$ cat config.mk
export PLATFORM = ihp-sg13g2
export DESIGN_NAME = inference_accuracy_monitor
export DESIGN_NICKNAME = d
export VERILOG_FILES = /design/src/rtl/inference_accuracy_monitor.sv
export SDC_FILE = /design/constraint.sdc
export NUM_CORES = 1
export LEC_CHECK = 0
export BUFFER_PORTS_ARGS = -buffer_cell sg13g2_buf_4
export CORE_MARGIN = 22
export CORE_UTILIZATION = 35
export DETAILED_ROUTE_END_ITERATION = 10
export GPL_TIMING_DRIVEN = 1
export HOLD_SLACK_MARGIN = 0.05
export SETUP_SLACK_MARGIN = 0.5
export SLEW_MARGIN = 20
export SYNTH_ARGS = -nofsm -noshare
export SYNTH_HDL_FRONTEND = slang
export SYNTH_SLANG_ARGS = --single-unit
$ cat constraint.sdc
create_clock -name clk -period 5.94 [get_ports clk]
set_input_delay 1.188 -clock clk [delete_from_list [all_inputs] [get_ports clk]]
set_output_delay 1.188 -clock clk [all_outputs]
set_load 0.01 [all_outputs]
$ cat src/rtl/inference_accuracy_monitor.sv
// Scores inference results against a queue of expected labels.
// Keeps saturating hit/total/invalid/orphan/per-class counters and sticky error flags.
module inference_accuracy_monitor #(
  parameter int unsigned NUM_CLASSES = 10,
  parameter int unsigned LABEL_W     = 4,
  parameter int unsigned FIFO_DEPTH  = 4,
  parameter int unsigned CNT_W       = 16
) (
  input  logic                   clk,
  input  logic                   rst,
  input  logic [LABEL_W-1:0]     label_in,
  input  logic                   label_push,
  output logic                   label_full,
  output logic                   label_empty,
  input  logic                   valid,
  input  logic [NUM_CLASSES-1:0] data_out,
  input  logic                   clear,
  input  logic [LABEL_W-1:0]     class_sel,
  output logic                   pred_valid,
  output logic [LABEL_W-1:0]     pred_class,
  output logic                   pred_hit,
  output logic [CNT_W-1:0]       total_cnt,
  output logic [CNT_W-1:0]       correct_cnt,
  output logic [CNT_W-1:0]       invalid_cnt,
  output logic [CNT_W-1:0]       orphan_cnt,
  output logic [CNT_W-1:0]       class_hit_cnt,
  output logic                   overflow,
  output logic                   drop_err
);

  localparam int unsigned PtrW = $clog2(FIFO_DEPTH);
  localparam int NumCls = int'(NUM_CLASSES);
  localparam logic [PtrW:0] DepthC = (PtrW + 1)'(FIFO_DEPTH);
  localparam logic [LABEL_W-1:0] InvalidClass = LABEL_W'(NUM_CLASSES);
  localparam logic [CNT_W-1:0] CntMax = '1;

  function automatic logic [CNT_W-1:0] sat_inc(input logic [CNT_W-1:0] v);
    return (v == CntMax) ? v : v + CNT_W'(1);
  endfunction

  logic                   valid_q;
  logic [LABEL_W-1:0]     fifo_q [FIFO_DEPTH];
  logic [PtrW-1:0]        wr_ptr_q, rd_ptr_q;
  logic [PtrW:0]          count_q, count_d;
  logic [CNT_W-1:0]       total_q, total_d;
  logic [CNT_W-1:0]       correct_q, correct_d;
  logic [CNT_W-1:0]       invalid_q, invalid_d;
  logic [CNT_W-1:0]       orphan_q, orphan_d;
  logic [CNT_W-1:0]       class_hit_q [NUM_CLASSES];
  logic [CNT_W-1:0]       class_hit_d [NUM_CLASSES];
  logic [CNT_W-1:0]       class_hit_cnt_q, class_hit_cnt_d;
  logic                   overflow_q, overflow_d;
  logic                   drop_err_q, drop_err_d;
  logic                   pred_valid_q;
  logic [LABEL_W-1:0]     pred_class_q, pred_class_d;
  logic                   pred_hit_q;

  logic                   accept, empty, full, pop, push, drop, hit, ovf_evt;
  logic                   dec_onehot;
  logic [LABEL_W-1:0]     dec_class, head;

  assign empty  = (count_q == '0);
  assign full   = (count_q == DepthC);
  assign accept = valid & ~valid_q;
  assign pop    = accept & ~empty;
  // A simultaneous pop frees a slot, so a push into a full queue still lands.
  assign push   = label_push & (~full | pop);
  assign drop   = label_push & full & ~pop;
  assign head   = fifo_q[rd_ptr_q];

  always_comb begin
    dec_onehot = (data_out != '0) && ((data_out & (data_out - NUM_CLASSES'(1))) == '0);
    dec_class  = InvalidClass;
    for (int i = 0; i < NumCls; i++) begin
      if (data_out[i]) dec_class = LABEL_W'(NumCls - 1 - i);
    end
    if (!dec_onehot) dec_class = InvalidClass;
  end

  // Labels >= NUM_CLASSES can never equal a valid decode, so they never hit.
  assign hit = pop & dec_onehot & (dec_class == head);

  always_comb begin
    count_d = count_q;
    unique case ({push, pop})
      2'b10:   count_d = count_q + (PtrW + 1)'(1);
      2'b01:   count_d = count_q - (PtrW + 1)'(1);
      default: count_d = count_q;
    endcase
  end

  always_comb begin
    total_d     = total_q;
    correct_d   = correct_q;
    invalid_d   = invalid_q;
    orphan_d    = orphan_q;
    class_hit_d = class_hit_q;
    ovf_evt     = 1'b0;
    if (pop) begin
      total_d = sat_inc(total_q);
      ovf_evt |= (total_q == CntMax);
    end
    if (hit) begin
      correct_d = sat_inc(correct_q);
      ovf_evt |= (correct_q == CntMax);
    end
    if (pop && !dec_onehot) begin
      invalid_d = sat_inc(invalid_q);
      ovf_evt |= (invalid_q == CntMax);
    end
    if (accept && empty) begin
      orphan_d = sat_inc(orphan_q);
      ovf_evt |= (orphan_q == CntMax);
    end
    for (int c = 0; c < NumCls; c++) begin
      if (hit && head == LABEL_W'(c)) begin
        class_hit_d[c] = sat_inc(class_hit_q[c]);
        ovf_evt |= (class_hit_q[c] == CntMax);
      end
    end
    overflow_d = overflow_q | ovf_evt;
    drop_err_d = drop_err_q | drop;
    if (clear) begin
      total_d     = '0;
      correct_d   = '0;
      invalid_d   = '0;
      orphan_d    = '0;
      class_hit_d = '{default: '0};
      overflow_d  = 1'b0;
      drop_err_d  = 1'b0;
    end
  end

  always_comb begin
    class_hit_cnt_d = '0;
    for (int c = 0; c < NumCls; c++) begin
      if (class_sel == LABEL_W'(c)) class_hit_cnt_d = class_hit_q[c];
    end
  end

  assign pred_class_d = accept ? dec_class : pred_class_q;

  always_ff @(posedge clk) begin
    if (!rst) begin
      valid_q         <= 1'b0;
      wr_ptr_q        <= '0;
      rd_ptr_q        <= '0;
      count_q         <= '0;
      total_q         <= '0;
      correct_q       <= '0;
      invalid_q       <= '0;
      orphan_q        <= '0;
      class_hit_q     <= '{default: '0};
      class_hit_cnt_q <= '0;
      overflow_q      <= 1'b0;
      drop_err_q      <= 1'b0;
      pred_valid_q    <= 1'b0;
      pred_class_q    <= '0;
      pred_hit_q      <= 1'b0;
    end else begin
      valid_q         <= valid;
      if (push) wr_ptr_q <= wr_ptr_q + PtrW'(1);
      if (pop)  rd_ptr_q <= rd_ptr_q + PtrW'(1);
      count_q         <= count_d;
      total_q         <= total_d;
      correct_q       <= correct_d;
      invalid_q       <= invalid_d;
      orphan_q        <= orphan_d;
      class_hit_q     <= class_hit_d;
      class_hit_cnt_q <= class_hit_cnt_d;
      overflow_q      <= overflow_d;
      drop_err_q      <= drop_err_d;
      pred_valid_q    <= accept;
      pred_class_q    <= pred_class_d;
      pred_hit_q      <= hit;
    end
  end

  // Storage needs no reset; occupancy alone decides what is readable.
  always_ff @(posedge clk) begin
    if (rst && push) fifo_q[wr_ptr_q] <= label_in;
  end

  assign label_full    = full;
  assign label_empty   = empty;
  assign pred_valid    = pred_valid_q;
  assign pred_class    = pred_class_q;
  assign pred_hit      = pred_hit_q;
  assign total_cnt     = total_q;
  assign correct_cnt   = correct_q;
  assign invalid_cnt   = invalid_q;
  assign orphan_cnt    = orphan_q;
  assign class_hit_cnt = class_hit_cnt_q;
  assign overflow      = overflow_q;
  assign drop_err      = drop_err_q;

endmodule

=== After elaboration in Yosys (flattened, before gate mapping) ===
Memories as Yosys holds them, arrays and structs flattened. A register that Yosys moved wholly into a read port is not among the register bits.
Cells that the tools add are included.

* Register bits: 256
* RAM bits: 16
* Bits of input ports: 23
* Word-level logic and storage cells: 199
* Memories kept: 1

* Add/subtract/negate cells: 19
* Equal/unequal tests: 36
* Muxes and demuxes: 40
* Bitwise logic cells: 43
* Reductions and logical operators: 36

{| class="wikitable"
|+ Memory list
! name !! depth !! width !! rd ports !! clocked after Yosys merged registers in !! write ports !! RTL line !! source
|-
| fifo_q || 4 || 4 || 1 || 1 || 1 || 42 || <nowiki>logic [LABEL_W-1:0] fifo_q [FIFO_DEPTH];</nowiki>
|}

{| class="wikitable"
|+ Operators with widths
! cell !! count
|-
| $add A16 B1 Y16 const B || 14
|-
| $eq A16 B16 Y1 const B || 14
|-
| $mux W16 || 10
|-
| $mux W4 || 9
|-
| $eq A4 B3 Y1 const B || 8
|-
| $reduce_and A2 Y1 || 14
|-
| $not A1 Y1 || 19
|-
| $eq A4 B2 Y1 const B || 4
|-
| $eq A4 B4 Y1 const B || 4
|-
| $mux W1 || 16
|-
| $or A1 B1 Y1 || 16
|-
| $logic_and A1 B1 Y1 || 14
|-
| $and A10 B10 Y10 || 1
|-
| $logic_not A10 Y1 || 1
|-
| $reduce_bool A10 Y1 || 1
|-
| $sub A10 B1 Y10 const B || 1
|-
| $eq A4 B1 Y1 const B || 2
|-
| $logic_not A4 Y1 || 2
|-
| $mux W2 || 4
|-
| $and A1 B1 Y1 || 7
|-
| $pmux W3 S2 || 1
|-
| $add A2 B1 Y2 const B || 2
|-
| $eq A4 B4 Y1 || 1
|-
| $add A3 B1 Y3 const B || 1
|-
| other kinds (8) || 8
|}

=== Longest topological paths before layout ===
Gate-level depths: netlist of run 1.

* Depth after elaboration: 39
* Depth in mapped cells: 15

=== Worst setup path after synthesis of run 1 ===
No wires, ideal clock.

* Path type: in2reg
* Start: in data_out[7]
* End: reg class_hit_q[120] (netlist bit)
* Arrival time: 2607 ps
* Data required time: 5818 ps
* Setup slack: 3211 ps
* Cell stages on the path: 13
* Cells stage by stage: buf_4 -> or4_1 -> buf_4 -> nand2b_2 -> a21oi_1 -> a21o_1 -> buf_4 -> nand4_1 -> buf_4 -> or3_1 -> buf_4 -> nor3_2 -> mux2_1

* Longest elaborated chain between the ends: 9

{| class="wikitable"
|+ Ends and longest elaborated chain
! what !! RTL line !! source
|-
| start, declared || 16 || <nowiki>input logic [NUM_CLASSES-1:0] data_out,</nowiki>
|-
| $sub A10 B1 Y10 || 72 || <nowiki>dec_onehot = (data_out != '0) && ((data_out & (data_out - NUM_CLASSES'(1))) == '0);</nowiki>
|-
| $and A10 B10 Y10 || 72 ||
|-
| $logic_not A10 Y1 || 72 ||
|-
| $logic_and A1 B1 Y1 || 72 ||
|-
| $mux W4 || 77 || <nowiki>if (!dec_onehot) dec_class = InvalidClass;</nowiki>
|-
| $eq A4 B4 Y1 || 81 || <nowiki>assign hit = pop & dec_onehot & (dec_class == head);</nowiki>
|-
| $and A1 B1 Y1 (*) || 81 ||
|-
| $logic_and A1 B1 Y1 (*) || 116 || <nowiki>if (hit && head == LABEL_W'(c)) begin</nowiki>
|-
| $reduce_and A2 Y1 (no source line) (*) || - ||
|-
| end signal, assigned || 169 || <nowiki>class_hit_q <= class_hit_d;</nowiki>
|-
| end, declared || 49 || <nowiki>logic [CNT_W-1:0] class_hit_q [NUM_CLASSES];</nowiki>
|}

Mark *: on every way between the ends. The rest lies on a longest branch, timed or not.
A chain may end at the register's enable or synchronous reset.

=== Final worst setup path of run 1 ===
* Start: in data_out[7]
* End: reg class_hit_q[108] (netlist bit)

Same word-level chain as after synthesis.

==> summary.txt, run 1 <==
Status
  – Status: finished clean

Synth
  – Number of distinct library cells after synthesis: 40
  – Top-count cell post-synth: dfrbpq_1
  – Post-synth top cells: dfrbpq_1, nor2_1, buf_1
  – Mapped Area: 28,710 um^2
  – Top cells by area, synth: dfrbpq_1, nor2_1, xnor2_1, buf_1, xor2_1
  – Top cell type by total area after synthesis: dfrbpq_1
  – Post-synth top flop: dfrbpq_1
  – Avg Cell Area, Syn: 15.82 um^2
  – Post-synth top area share: between 40% and 50%
  – Sequential element share of the synthesized area: 46.75%
  – Yosys reg bits: 274
  – Cell count after synthesis: 1,815
  – Yosys warning count: 1

Floorplanning
  – CORE AREA: 81,100 um^2
  – Num ports: 113
  – Num rows: 75
  – Tap Cells: 0
  – Die Span Y: 330.4 um
  – Die area: 109,200 um^2
  – Die W: roughly 330 um
  – Initial Util: 35.40%

Global routing
  – Initial antenna violation count: 0
  – Largest net degree at the start of global routing: 9
  – Vias in the first global route: ~13,000
  – GR Util All Layers: 7.362%
  – First-pass GRT wire length: 92,830 um
  – Grt ovf: 0

Timing
  – Slew Viols, Final: 0
  – Unrepaired setup endpoints after global routing: no
  – Final setup fails: 0
  – Final worst slack: 2558 ps
  – Sum Neg Setup Slack: 0 ps
  – Final hold vios: 0
  – Worst rel slew slack: 58.64%
  – Least-Margin Pin Slew: 1037 ps
  – Clock Skew: 7.573 ps
  – Fmax: 295.7 MHz
  – Final period utilization: 56.94%
  – Max-fanout violation count: 0
  – Final Critical Period: 3382 ps

Setup path
  – Crit path max fanout: 8
  – CP dominant cell by count: buf_1
  – CP Data Required Time: between 6000 and 7000 ps
  – CP Capture Type: register
  – CP Launch Type: input port
  – CP arrival: 3530 ps
  – Reg2Reg Setup Slack: between 3000 and 4000 ps
  – Critical path's largest stage delay: 470 ps
  – Setup CP Type: in -> reg
  – CP cell instances: buf_4, or4_1, a21oi_1, a21oi_2, nor3_1, nand3_1, buf_1, buf_1, buf_1, nor4_1, xnor2_1, nor2_1
  – CP max stage cell: nand3_1
  – Worst r2r path cells: 12

Clock network
  – Clock sinks: 274
  – Cts repair resizes: 0
  – Number of hold buffers added after CTS: 0
  – Worst-Skew Late Latency: roughly 270 ps
  – CTS Buf Count: 44
  – H-tree levels: 3
  – Postcts setup bufs: 0
  – Max clock buf depth: 3
  – TritonCTS clock tree: done
  – Clk slew on worst S/H paths: 30 ps
  – Root Buffer: buf_16

Placement
  – Post-DP HPWL: 48,840 um
  – GPL Wtd Cong: 0.5202
  – Input/output buffers: 112
  – Dpl ws: 2350 ps

Routing
  – Drt wl/cell: 29.46 um
  – Vias: 12,660
  – DR DRC count: 0
  – Drt initial violations: 703
  – DR vias/cell: 6.108
  – Drt total wl: 61,080 um
  – Final ANT Viol Nets: 0
  – TritonRoute pass-1 iters: 4

Worst hold path
  – Hold Crit Depth: 2
  – Worst Hold Class: reg -> reg

Finish
  – ANT cells: 0
  – Area grow syn2layout: 14.67%
  – Share of cells above drive strength 1: 9.214%
  – Final Util: 40.60%
  – Post-layout net count: 2,092

Pwr
  – Pwr Density: 140.6 nW/um^2
  – Worst IR Drop VDD: 0.002835 V
  – Leakage: 3160 nW

Flow run
  – Max_cap viols: 0
## cell usage in the layout (no fill, tap or decap), drive strengths merged, types with 70 or more instances in the layout
cell	count
nand2	81
xor2	70
nor3	82
dfrbpq	274
nor2	252
buf	254
inv	73
a22oi	84
nand3	71
xnor2	109
nand4	86
tiehi	274
## final cells by class
cell class / count / area (um^2)
Fill cell: 5008 / 48180
Clock buffer: 50 / 2268
Timing Repair Buffer: 204 / 2293
Inverter: 73 / 399.2
Multi-Input combinational cell: 1198 / 12560
Tie cell: 274 / 1989
Sequential cell: 274 / 13420
## flip-flops by register name, summed over array words and instances (netlist names), 2 cells and up, named ones only
signal,flops
rd_ptr_q,2
total_cnt,16
class_hit_cnt,16
invalid_cnt,16
count_q,3
correct_cnt,16
class_hit_q,160
wr_ptr_q,2
orphan_cnt,16
pred_class,4
fifo_q,16
## final timing paths
| kind | to | from |
|---|---|---|
| worst max-delay path | class_hit_q[108] | data_out[7] |
| worst min-delay path | drop_err | drop_err |
| worst max register to register | class_hit_q[108] | register |
| worst min register to register | drop_err | drop_err |
## per-layer routing
layer / vias up / GRT usage, % / wire, um
Metal1: 6549 / - / -
Metal2: 5758 / 17.30 / 29770
Metal3: 350 / 12.52 / 28810
Metal4: 4 / 0.09450 / 2463
Metal5: - / 0 / 32
## report_power, final
group,internal [mW],switching [mW]
sequential,2.55,0.0171
clock,1.22,0.590
combinational,0.0738,0.173
## metrics by stage
stage	area [um^2]	cells	power [mW]	hold slack [ps]
floorplan	30700	2088	2.776	276.3
global placement	30660	2023	2.822	278.2
detailed placement	30660	2023	2.828	285.1
CTS	32930	2073	4.645	291.3
global route	32930	2073	4.747	301.8
finish	32930	2073	4.630	286.4
## cell families after synthesis
family,synth area share [%]
flops,46.75
mux,1.984
xor+xnor,9.049
other cells,0.02528
compound gates,6.536
buf+inv,9.504
simple gates,26.15
## worst max-delay path: cells and delay by family
family	cells	cell delay, ps
AO/OA/AOI/OAI	2	170
XOR/XNOR	1	140
buffers and inverters	4	680
AND/OR/NAND/NOR	5	1360
Power figures use the tool's default switching activity.
==> run 2: changes to the inputs <==
- ABC_AREA: not set -> 1
- clock period: 5.94 -> 3 ns (I/O delays scaled with it)
==> summary.txt, run 2 <==
Status
  – Status: finished clean

Global routing
  – Grt ovf: 0 (unchanged)
  – GR Util All Layers: 7.363% (about the same)
  – First-pass GRT wire length: 89,420 um (-3.7%)
  – Largest net degree at the start of global routing: 9 (unchanged)
  – Vias in the first global route: 13,070 (+1.8%)
  – Initial antenna violation count: 0 (unchanged)

Setup path
  – CP Capture Point: class_hit_q[147]
  – R2r endpoint: class_hit_q[147]
  – Worst r2r path cells: 15 (+3)
  – Critical Path Start: data_out[3]
  – Crit path max fanout: 8 (unchanged)
  – CP arrival: 2560 ps (-970 ps)
  – CP Launch Type: input port
  – Reg2Reg Setup Slack: 750 ps (-2500 ps)
  – Setup CP Type: in -> reg
  – CP Data Required Time: 3210 ps (-2880 ps)
  – CP Capture Type: register

Finish
  – Post-layout net count: 2,334 (+12%)
  – Max FFs per register: 160 (unchanged)
  – Most frequent cells in the layout: nor2_1, nand2_1, dfrbpq_1, tiehi, inv_1
  – Top reg by flops: class_hit_q
  – Share of cells above drive strength 1: 11.02% (+1.8 points)
  – Area grow syn2layout: 21.66%
  – Most common library cell in the layout ignoring fill and taps: nor2_1
  – Final std cells w/o fill: 2,316 (+12%)
  – Design Area, Final: 32,410 um^2 (-1.6%)

Synth
  – Top-count cell post-synth: nor2_1
  – Cell count after synthesis: 1,851 (+2.0%)
  – Avg Cell Area, Syn: 14.39 um^2 (-9.0%)
  – Yosys warning count: 1 (unchanged)
  – Yosys reg bits: 274 (unchanged)
  – Top cell type by total area after synthesis: dfrbpq_1
  – Post-synth top area share: 50.39% (+3.6 points)
  – Post-synth top cells: nor2_1, nand2_1, dfrbpq_1
  – Sequential element share of the synthesized area: 50.39% (+3.6 points)
  – Post-synth top flop: dfrbpq_1
  – Top cells by area, synth: dfrbpq_1, nor2_1, nand2_1, nor3_1, a21oi_1
  – Mapped Area: 26,640 um^2 (-7.2%)
  – Number of distinct library cells after synthesis: 34 (-15%)

Clock network
  – Max clock buf depth: 3 (unchanged)
  – Clock sinks: 274 (unchanged)
  – Root Buffer: buf_8
  – Clk slew on worst S/H paths: 30 ps (about the same)
  – Worst-Skew Late Latency: 330 ps (+60 ps)
  – CTS Buf Count: 44 (unchanged)
  – H-tree levels: 3 (unchanged)
  – TritonCTS clock tree: done

Routing
  – Metal3 wire len: 25,680 um (-11%)
  – Routed length on Metal4: 1874 um (-24%)
  – Final ANT Viol Nets: 0 (unchanged)
  – Vias: 13,060 (+3.1%)
  – Drt total wl: 58,010 um (-5.0%)
  – DR vias/cell: 5.639 (-7.7%)
  – Metal2 Wirelength: 30,420 um (+2.2%)
  – Drt wl/cell: 25.05 um (-15%)
  – TritonRoute pass-1 iters: 5 (+1)
  – DR DRC count: 0 (unchanged)
  – Drt initial violations: 642 (-8.7%)

Placement
  – Input/output buffers: 112 (unchanged)
  – DP Area: 30,260 um^2 (-1.3%)
  – Post-DP HPWL: 47,290 um (-3.2%)
  – Placed Instances: 2,259 (+12%)
  – GPL Wtd Cong: 0.5119 (-1.6%)

Timing
  – Worst rel slew slack: 84.07% (+25 points)
  – Final hold vios: 0 (unchanged)
  – Sum Neg Setup Slack: 0 ps (unchanged)
  – Final setup fails: 0 (unchanged)
  – Slew Viols, Final: 0 (unchanged)
  – Unrepaired setup endpoints after global routing: no
  – Least-Margin Pin Slew: 399.5 ps (-637.6 ps)
  – Final period utilization: 78.46%
  – Fmax: 424.9 MHz
  – Final Critical Period: 2354 ps
  – Max-fanout violation count: 0 (unchanged)
  – Clock Skew: 13.58 ps (+6.008 ps)

Floorplanning
  – Num ports: 113 (unchanged)
  – Die Span Y: 319.9 um (-3.2%)
  – CORE AREA: 74,990 um^2 (-7.5%)
  – Initial Util: 35.52% (+0.12 points)
  – Die W: 319.9 um (-3.2%)
  – Die area: 102,300 um^2 (-6.3%)
  – Tap Cells: 0 (unchanged)
  – Num rows: 72 (-4.0%)

Worst hold path
  – Worst Hold Class: reg -> reg

Pwr
  – Leakage: 2797 nW (-11%)
  – Pwr Density: 270.7 nW/um^2 (+93%)
  – Tot Pwr: 8.773 mW (+89%)
  – Worst IR Drop VDD: 0.005414 V (+91%)

Flow run
  – Max_cap viols: 0 (unchanged)
[run 2: cell count changes in the layout (fill, tap and decap cells not counted), sizes merged, moves of 68 or more]
cell	delta
a21oi	+78
inv	+155
xnor2	-96
nor3	+85
nand2	+219
a22oi	-68
[run 2: layer usage]
metal	up-vias	GRT usage [%]	share of wire, %
Metal2	5861	17.99	52
Metal5	-	0	0.048
Metal1	6917	-	-
Metal3	279	11.93	44
Metal4	2	0.1331	3.2
[run 2: timing repair]
item	CTS	global route
hold buffers	0	0
setup buffers	0	6
gates resized for setup	0	5
setup endpoints to repair	0	71
[run 2: logic make-up after synthesis]
logic type / Yosys count / share of synthesized area, %
AND/OR/NAND/NOR: 1005 / 31.78
buffers and inverters: 289 / 7.145
flip-flops: 274 / 50.39
AO/OA/AOI/OAI: 266 / 9.779
XOR/XNOR: 16 / 0.8719
other: 1 / 0.02725
[run 2: how the worst min path moves through the flow]
stage / start / to / slack (ps) / depth (start not counted)
6_report: valid_q / pred_valid / 260 / 1
5_1_grt: valid_q / pred_valid / 280 / 1
4_1_cts: valid_q / pred_valid / 260 / 1
3_5_place_dp: valid_q / pred_valid / 260 / 1
3_3_place_gp: valid_q / pred_valid / 250 / 1
2_1_floorplan: valid_q / pred_valid / 240 / 1
[run 2: where the power goes]
group          internal [mW]  switching (mW)  total (mW)
Combinational          0.104           0.263       0.367
Clock                   2.20            1.13        3.33
Sequential              5.04          0.0287        5.07
[run 2: area by class of cell]
class	instances	area (um^2)
Sequential cell	274	13420
Clock buffer	50	2072
Multi-Input combinational cell	1287	11320
Fill cell	4613	42580
Inverter	228	1301
Antenna cell	1	5.443
Tie cell	274	1989
Timing Repair Buffer	202	2295
[run 2: worst max-delay path, cell delays in order]
cell and delay (ps):
buf_4 60, nor2_2 110, nand3_1 150, xnor2_1 160, nor2_2 160, nand2_2 70
nor2_2 60, nand2_2 50, nor2_2 100, nand4_1 120, buf_2 160, nor2_1 120
nand2_2 200, buf_2 150, nor2_1 100, nand2_1 90, and3_1 100
[run 2: through the flow]
stage,hold slack [ps],util [%],setup slack [ps]
global route,281.2,43.21,504.0
finish,262.4,43.22,646.3
detailed placement,255.8,40.36,246.1
floorplan,243.0,-,801.5
CTS,264.0,43.12,590.3
global placement,249.5,40.36,256.0
==> run 3: changes to the inputs <==
- ABC_AREA: 1 -> 0
- clock period: 3 -> 2.37 ns (I/O delays scaled with it)
==> summary.txt, run 3 (same netlist as run 1, synthesis figures left out) <==
Timing
  – Clock Skew: 10.97 ps (-2.607 ps)
  – Final hold vios: 0 (unchanged)
  – Least-Margin Pin Slew: 643.7 ps (+244.2 ps)
  – Worst rel slew slack: 74.33% (-9.7 points)
  – Final Critical Period: 1913 ps
  – Final setup fails: 0 (unchanged)
  – Slew Viols, Final: 0 (unchanged)
  – Worst hold slack: 287.2 ps (+24.80 ps)
  – Max-fanout violation count: 0 (unchanged)
  – Final worst slack: 457.3 ps (-189.0 ps)
  – Fmax: 522.8 MHz
  – Unrepaired setup endpoints after global routing: yes
  – Sum Neg Setup Slack: 0 ps (unchanged)
  – Final period utilization: 80.70%

Global routing
  – Initial antenna violation count: 0 (unchanged)
  – Vias in the first global route: 13,250 (+1.4%)
  – Grt ovf: 0 (unchanged)
  – Largest net degree at the start of global routing: 9 (unchanged)
  – GR Util All Layers: 7.635% (+0.27 points)
  – First-pass GRT wire length: 96,030 um (+7.4%)

Floorplanning
  – Initial Util: 35.40% (-0.12 points)
  – Num ports: 113 (unchanged)
  – Die area: 109,200 um^2 (+6.7%)
  – Num rows: 75 (+4.2%)
  – CORE AREA: 81,100 um^2 (+8.2%)
  – Die W: 330.4 um (+3.3%)
  – Tap Cells: 0 (unchanged)
  – Die Span Y: 330.4 um (+3.3%)

Worst hold path
  – Hold Crit Depth: 2 (+1)
  – Worst Hold Class: reg -> reg
  – Hold endpoint: drop_err
  – Start point of the worst hold path: drop_err

Setup path
  – CP Capture Type: register
  – CP cell instances: buf_4, or4_1, nor2_2, a21oi_2, or3_2, nor3_2, buf_8, buf_1, nand4_1, xor2_1, nor2_1
  – Setup CP Type: in -> reg
  – R2r endpoint: class_hit_q[91]
  – Worst r2r path cells: 9 (-6)
  – Critical path's largest stage delay: 270 ps (+70 ps)
  – Crit path max fanout: 8 (unchanged)
  – Reg2Reg Setup Slack: 520 ps (-230 ps)
  – CP Launch Type: input port
  – CP Data Required Time: 2520 ps (-690 ps)
  – CP max stage cell: or4_1
  – CP arrival: 2060 ps (-500 ps)

Routing
  – Vias: 13,170 (+0.84%)
  – Final ANT Viol Nets: 0 (unchanged)
  – Drt initial violations: 755 (+18%)
  – Drt wl/cell: 29.64 um (+18%)
  – DR DRC count: 0 (unchanged)
  – DR vias/cell: 6.055 (+7.4%)
  – Drt total wl: 64,460 um (+11%)
  – TritonRoute pass-1 iters: 5 (unchanged)

Flow run
  – Max_cap viols: 0 (unchanged)

Pwr
  – Pwr Density: 337.9 nW/um^2 (+25%)
  – Tot Pwr: 11.72 mW (+34%)
  – Leakage: 3081 nW (+10%)
  – Worst IR Drop VDD: 0.004751 V (-12%)

Clock network
  – Max clock buf depth: 3 (unchanged)
  – Worst-Skew Late Latency: 280 ps (-50 ps)
  – Clk slew on worst S/H paths: 20 ps (about the same)
  – H-tree levels: 3 (unchanged)
  – Root Buffer: buf_16
  – TritonCTS clock tree: done
  – Clock sinks: 274 (unchanged)
  – CTS Buf Count: 44 (unchanged)
  – Number of hold buffers added after CTS: 0 (unchanged)

Finish
  – Final Util: 42.77% (-0.45 points)
  – Post-layout net count: 2,194 (-6.0%)
  – Multi-input logic area: 13,170 um^2 (+16%)
  – FF/Latch Area: 13,420 um^2 (about the same)
  – ANT cells: 0 (-1)
  – Area grow syn2layout: 20.79%
  – Most frequent cells in the layout: tiehi, dfrbpq_1, nor2_1
  – Share of cells above drive strength 1: 15.36% (+4.3 points)
  – Max FFs per register: 160 (unchanged)
  – Fillers: 4,878 (+5.7%)
  – Top reg by flops: class_hit_q
  – Most common library cell in the layout ignoring fill and taps: tiehi

Placement
  – Input/output buffers: 112 (unchanged)
  – Post-DP HPWL: 50,870 um (+7.6%)
  – Dpl ws: 77.58 ps (-168.5 ps)
  – GPL Wtd Cong: 0.5316 (+3.8%)

Status
  – Status: finished clean
[run 3: what timing repair did]
action                                  CTS  global route
setup buffers                            18            40
endpoints found under the setup margin  169           161
gates resized for setup                  17            46
endpoints found under the hold margin     0             0
pin swaps                                15            45
[run 3: cell type report]
| type | count | share of cell area (%) |
|---|---|---|
| Sequential cell | 274 | 38.71 |
| Multi-Input combinational cell | 1198 | 37.96 |
| Timing Repair Buffer | 306 | 9.908 |
| Clock buffer | 50 | 6.539 |
| Tie cell | 274 | 5.733 |
| Inverter | 73 | 1.151 |
[run 3: metrics by stage]
stage,cells,instance area [um^2]
after floorplan,2088,31340
after global placement,2067,31610
after detailed placement,2067,31610
after CTS,2135,34110
after global routing,2175,34680
final,2175,34680
[run 3: worst max-delay path: cells and delay by family]
family | cells | cell delay [ps]
XOR/XNOR | 1 | 130
buffers and inverters | 3 | 360
AND/OR/NAND/NOR | 6 | 1010
AO/OA/AOI/OAI | 1 | 80
[run 3: layer usage]
layer	up-vias	global-route usage, %	routed length (um)
Metal5	-	0.08198	278
Metal4	17	0.4607	3023
Metal3	364	12.29	28240
Metal2	6044	18.35	32920
Metal1	6744	-	-
[run 3: where the power goes]
part	total (mW)	switching [mW]	internal (mW)
sequential	6.43	0.0398	6.39
clock	4.53	1.47	3.07
combinational	0.756	0.496	0.259
[run 3: worst max-delay path by stage]
stage | start | end | slack, ps | cells past startpoint
finish | data_out[4] | class_hit_q[91] | 460 | 11
global route | data_out[4] | correct_cnt[13] | 390 | 13
CTS | register | class_hit_q[24] | 500 | 9
detailed placement | data_out[4] | class_hit_q[46] | 80 | 12
global placement | data_out[4] | class_hit_q[22] | 120 | 12
floorplan | data_out[7] | class_hit_q[120] | 390 | 13
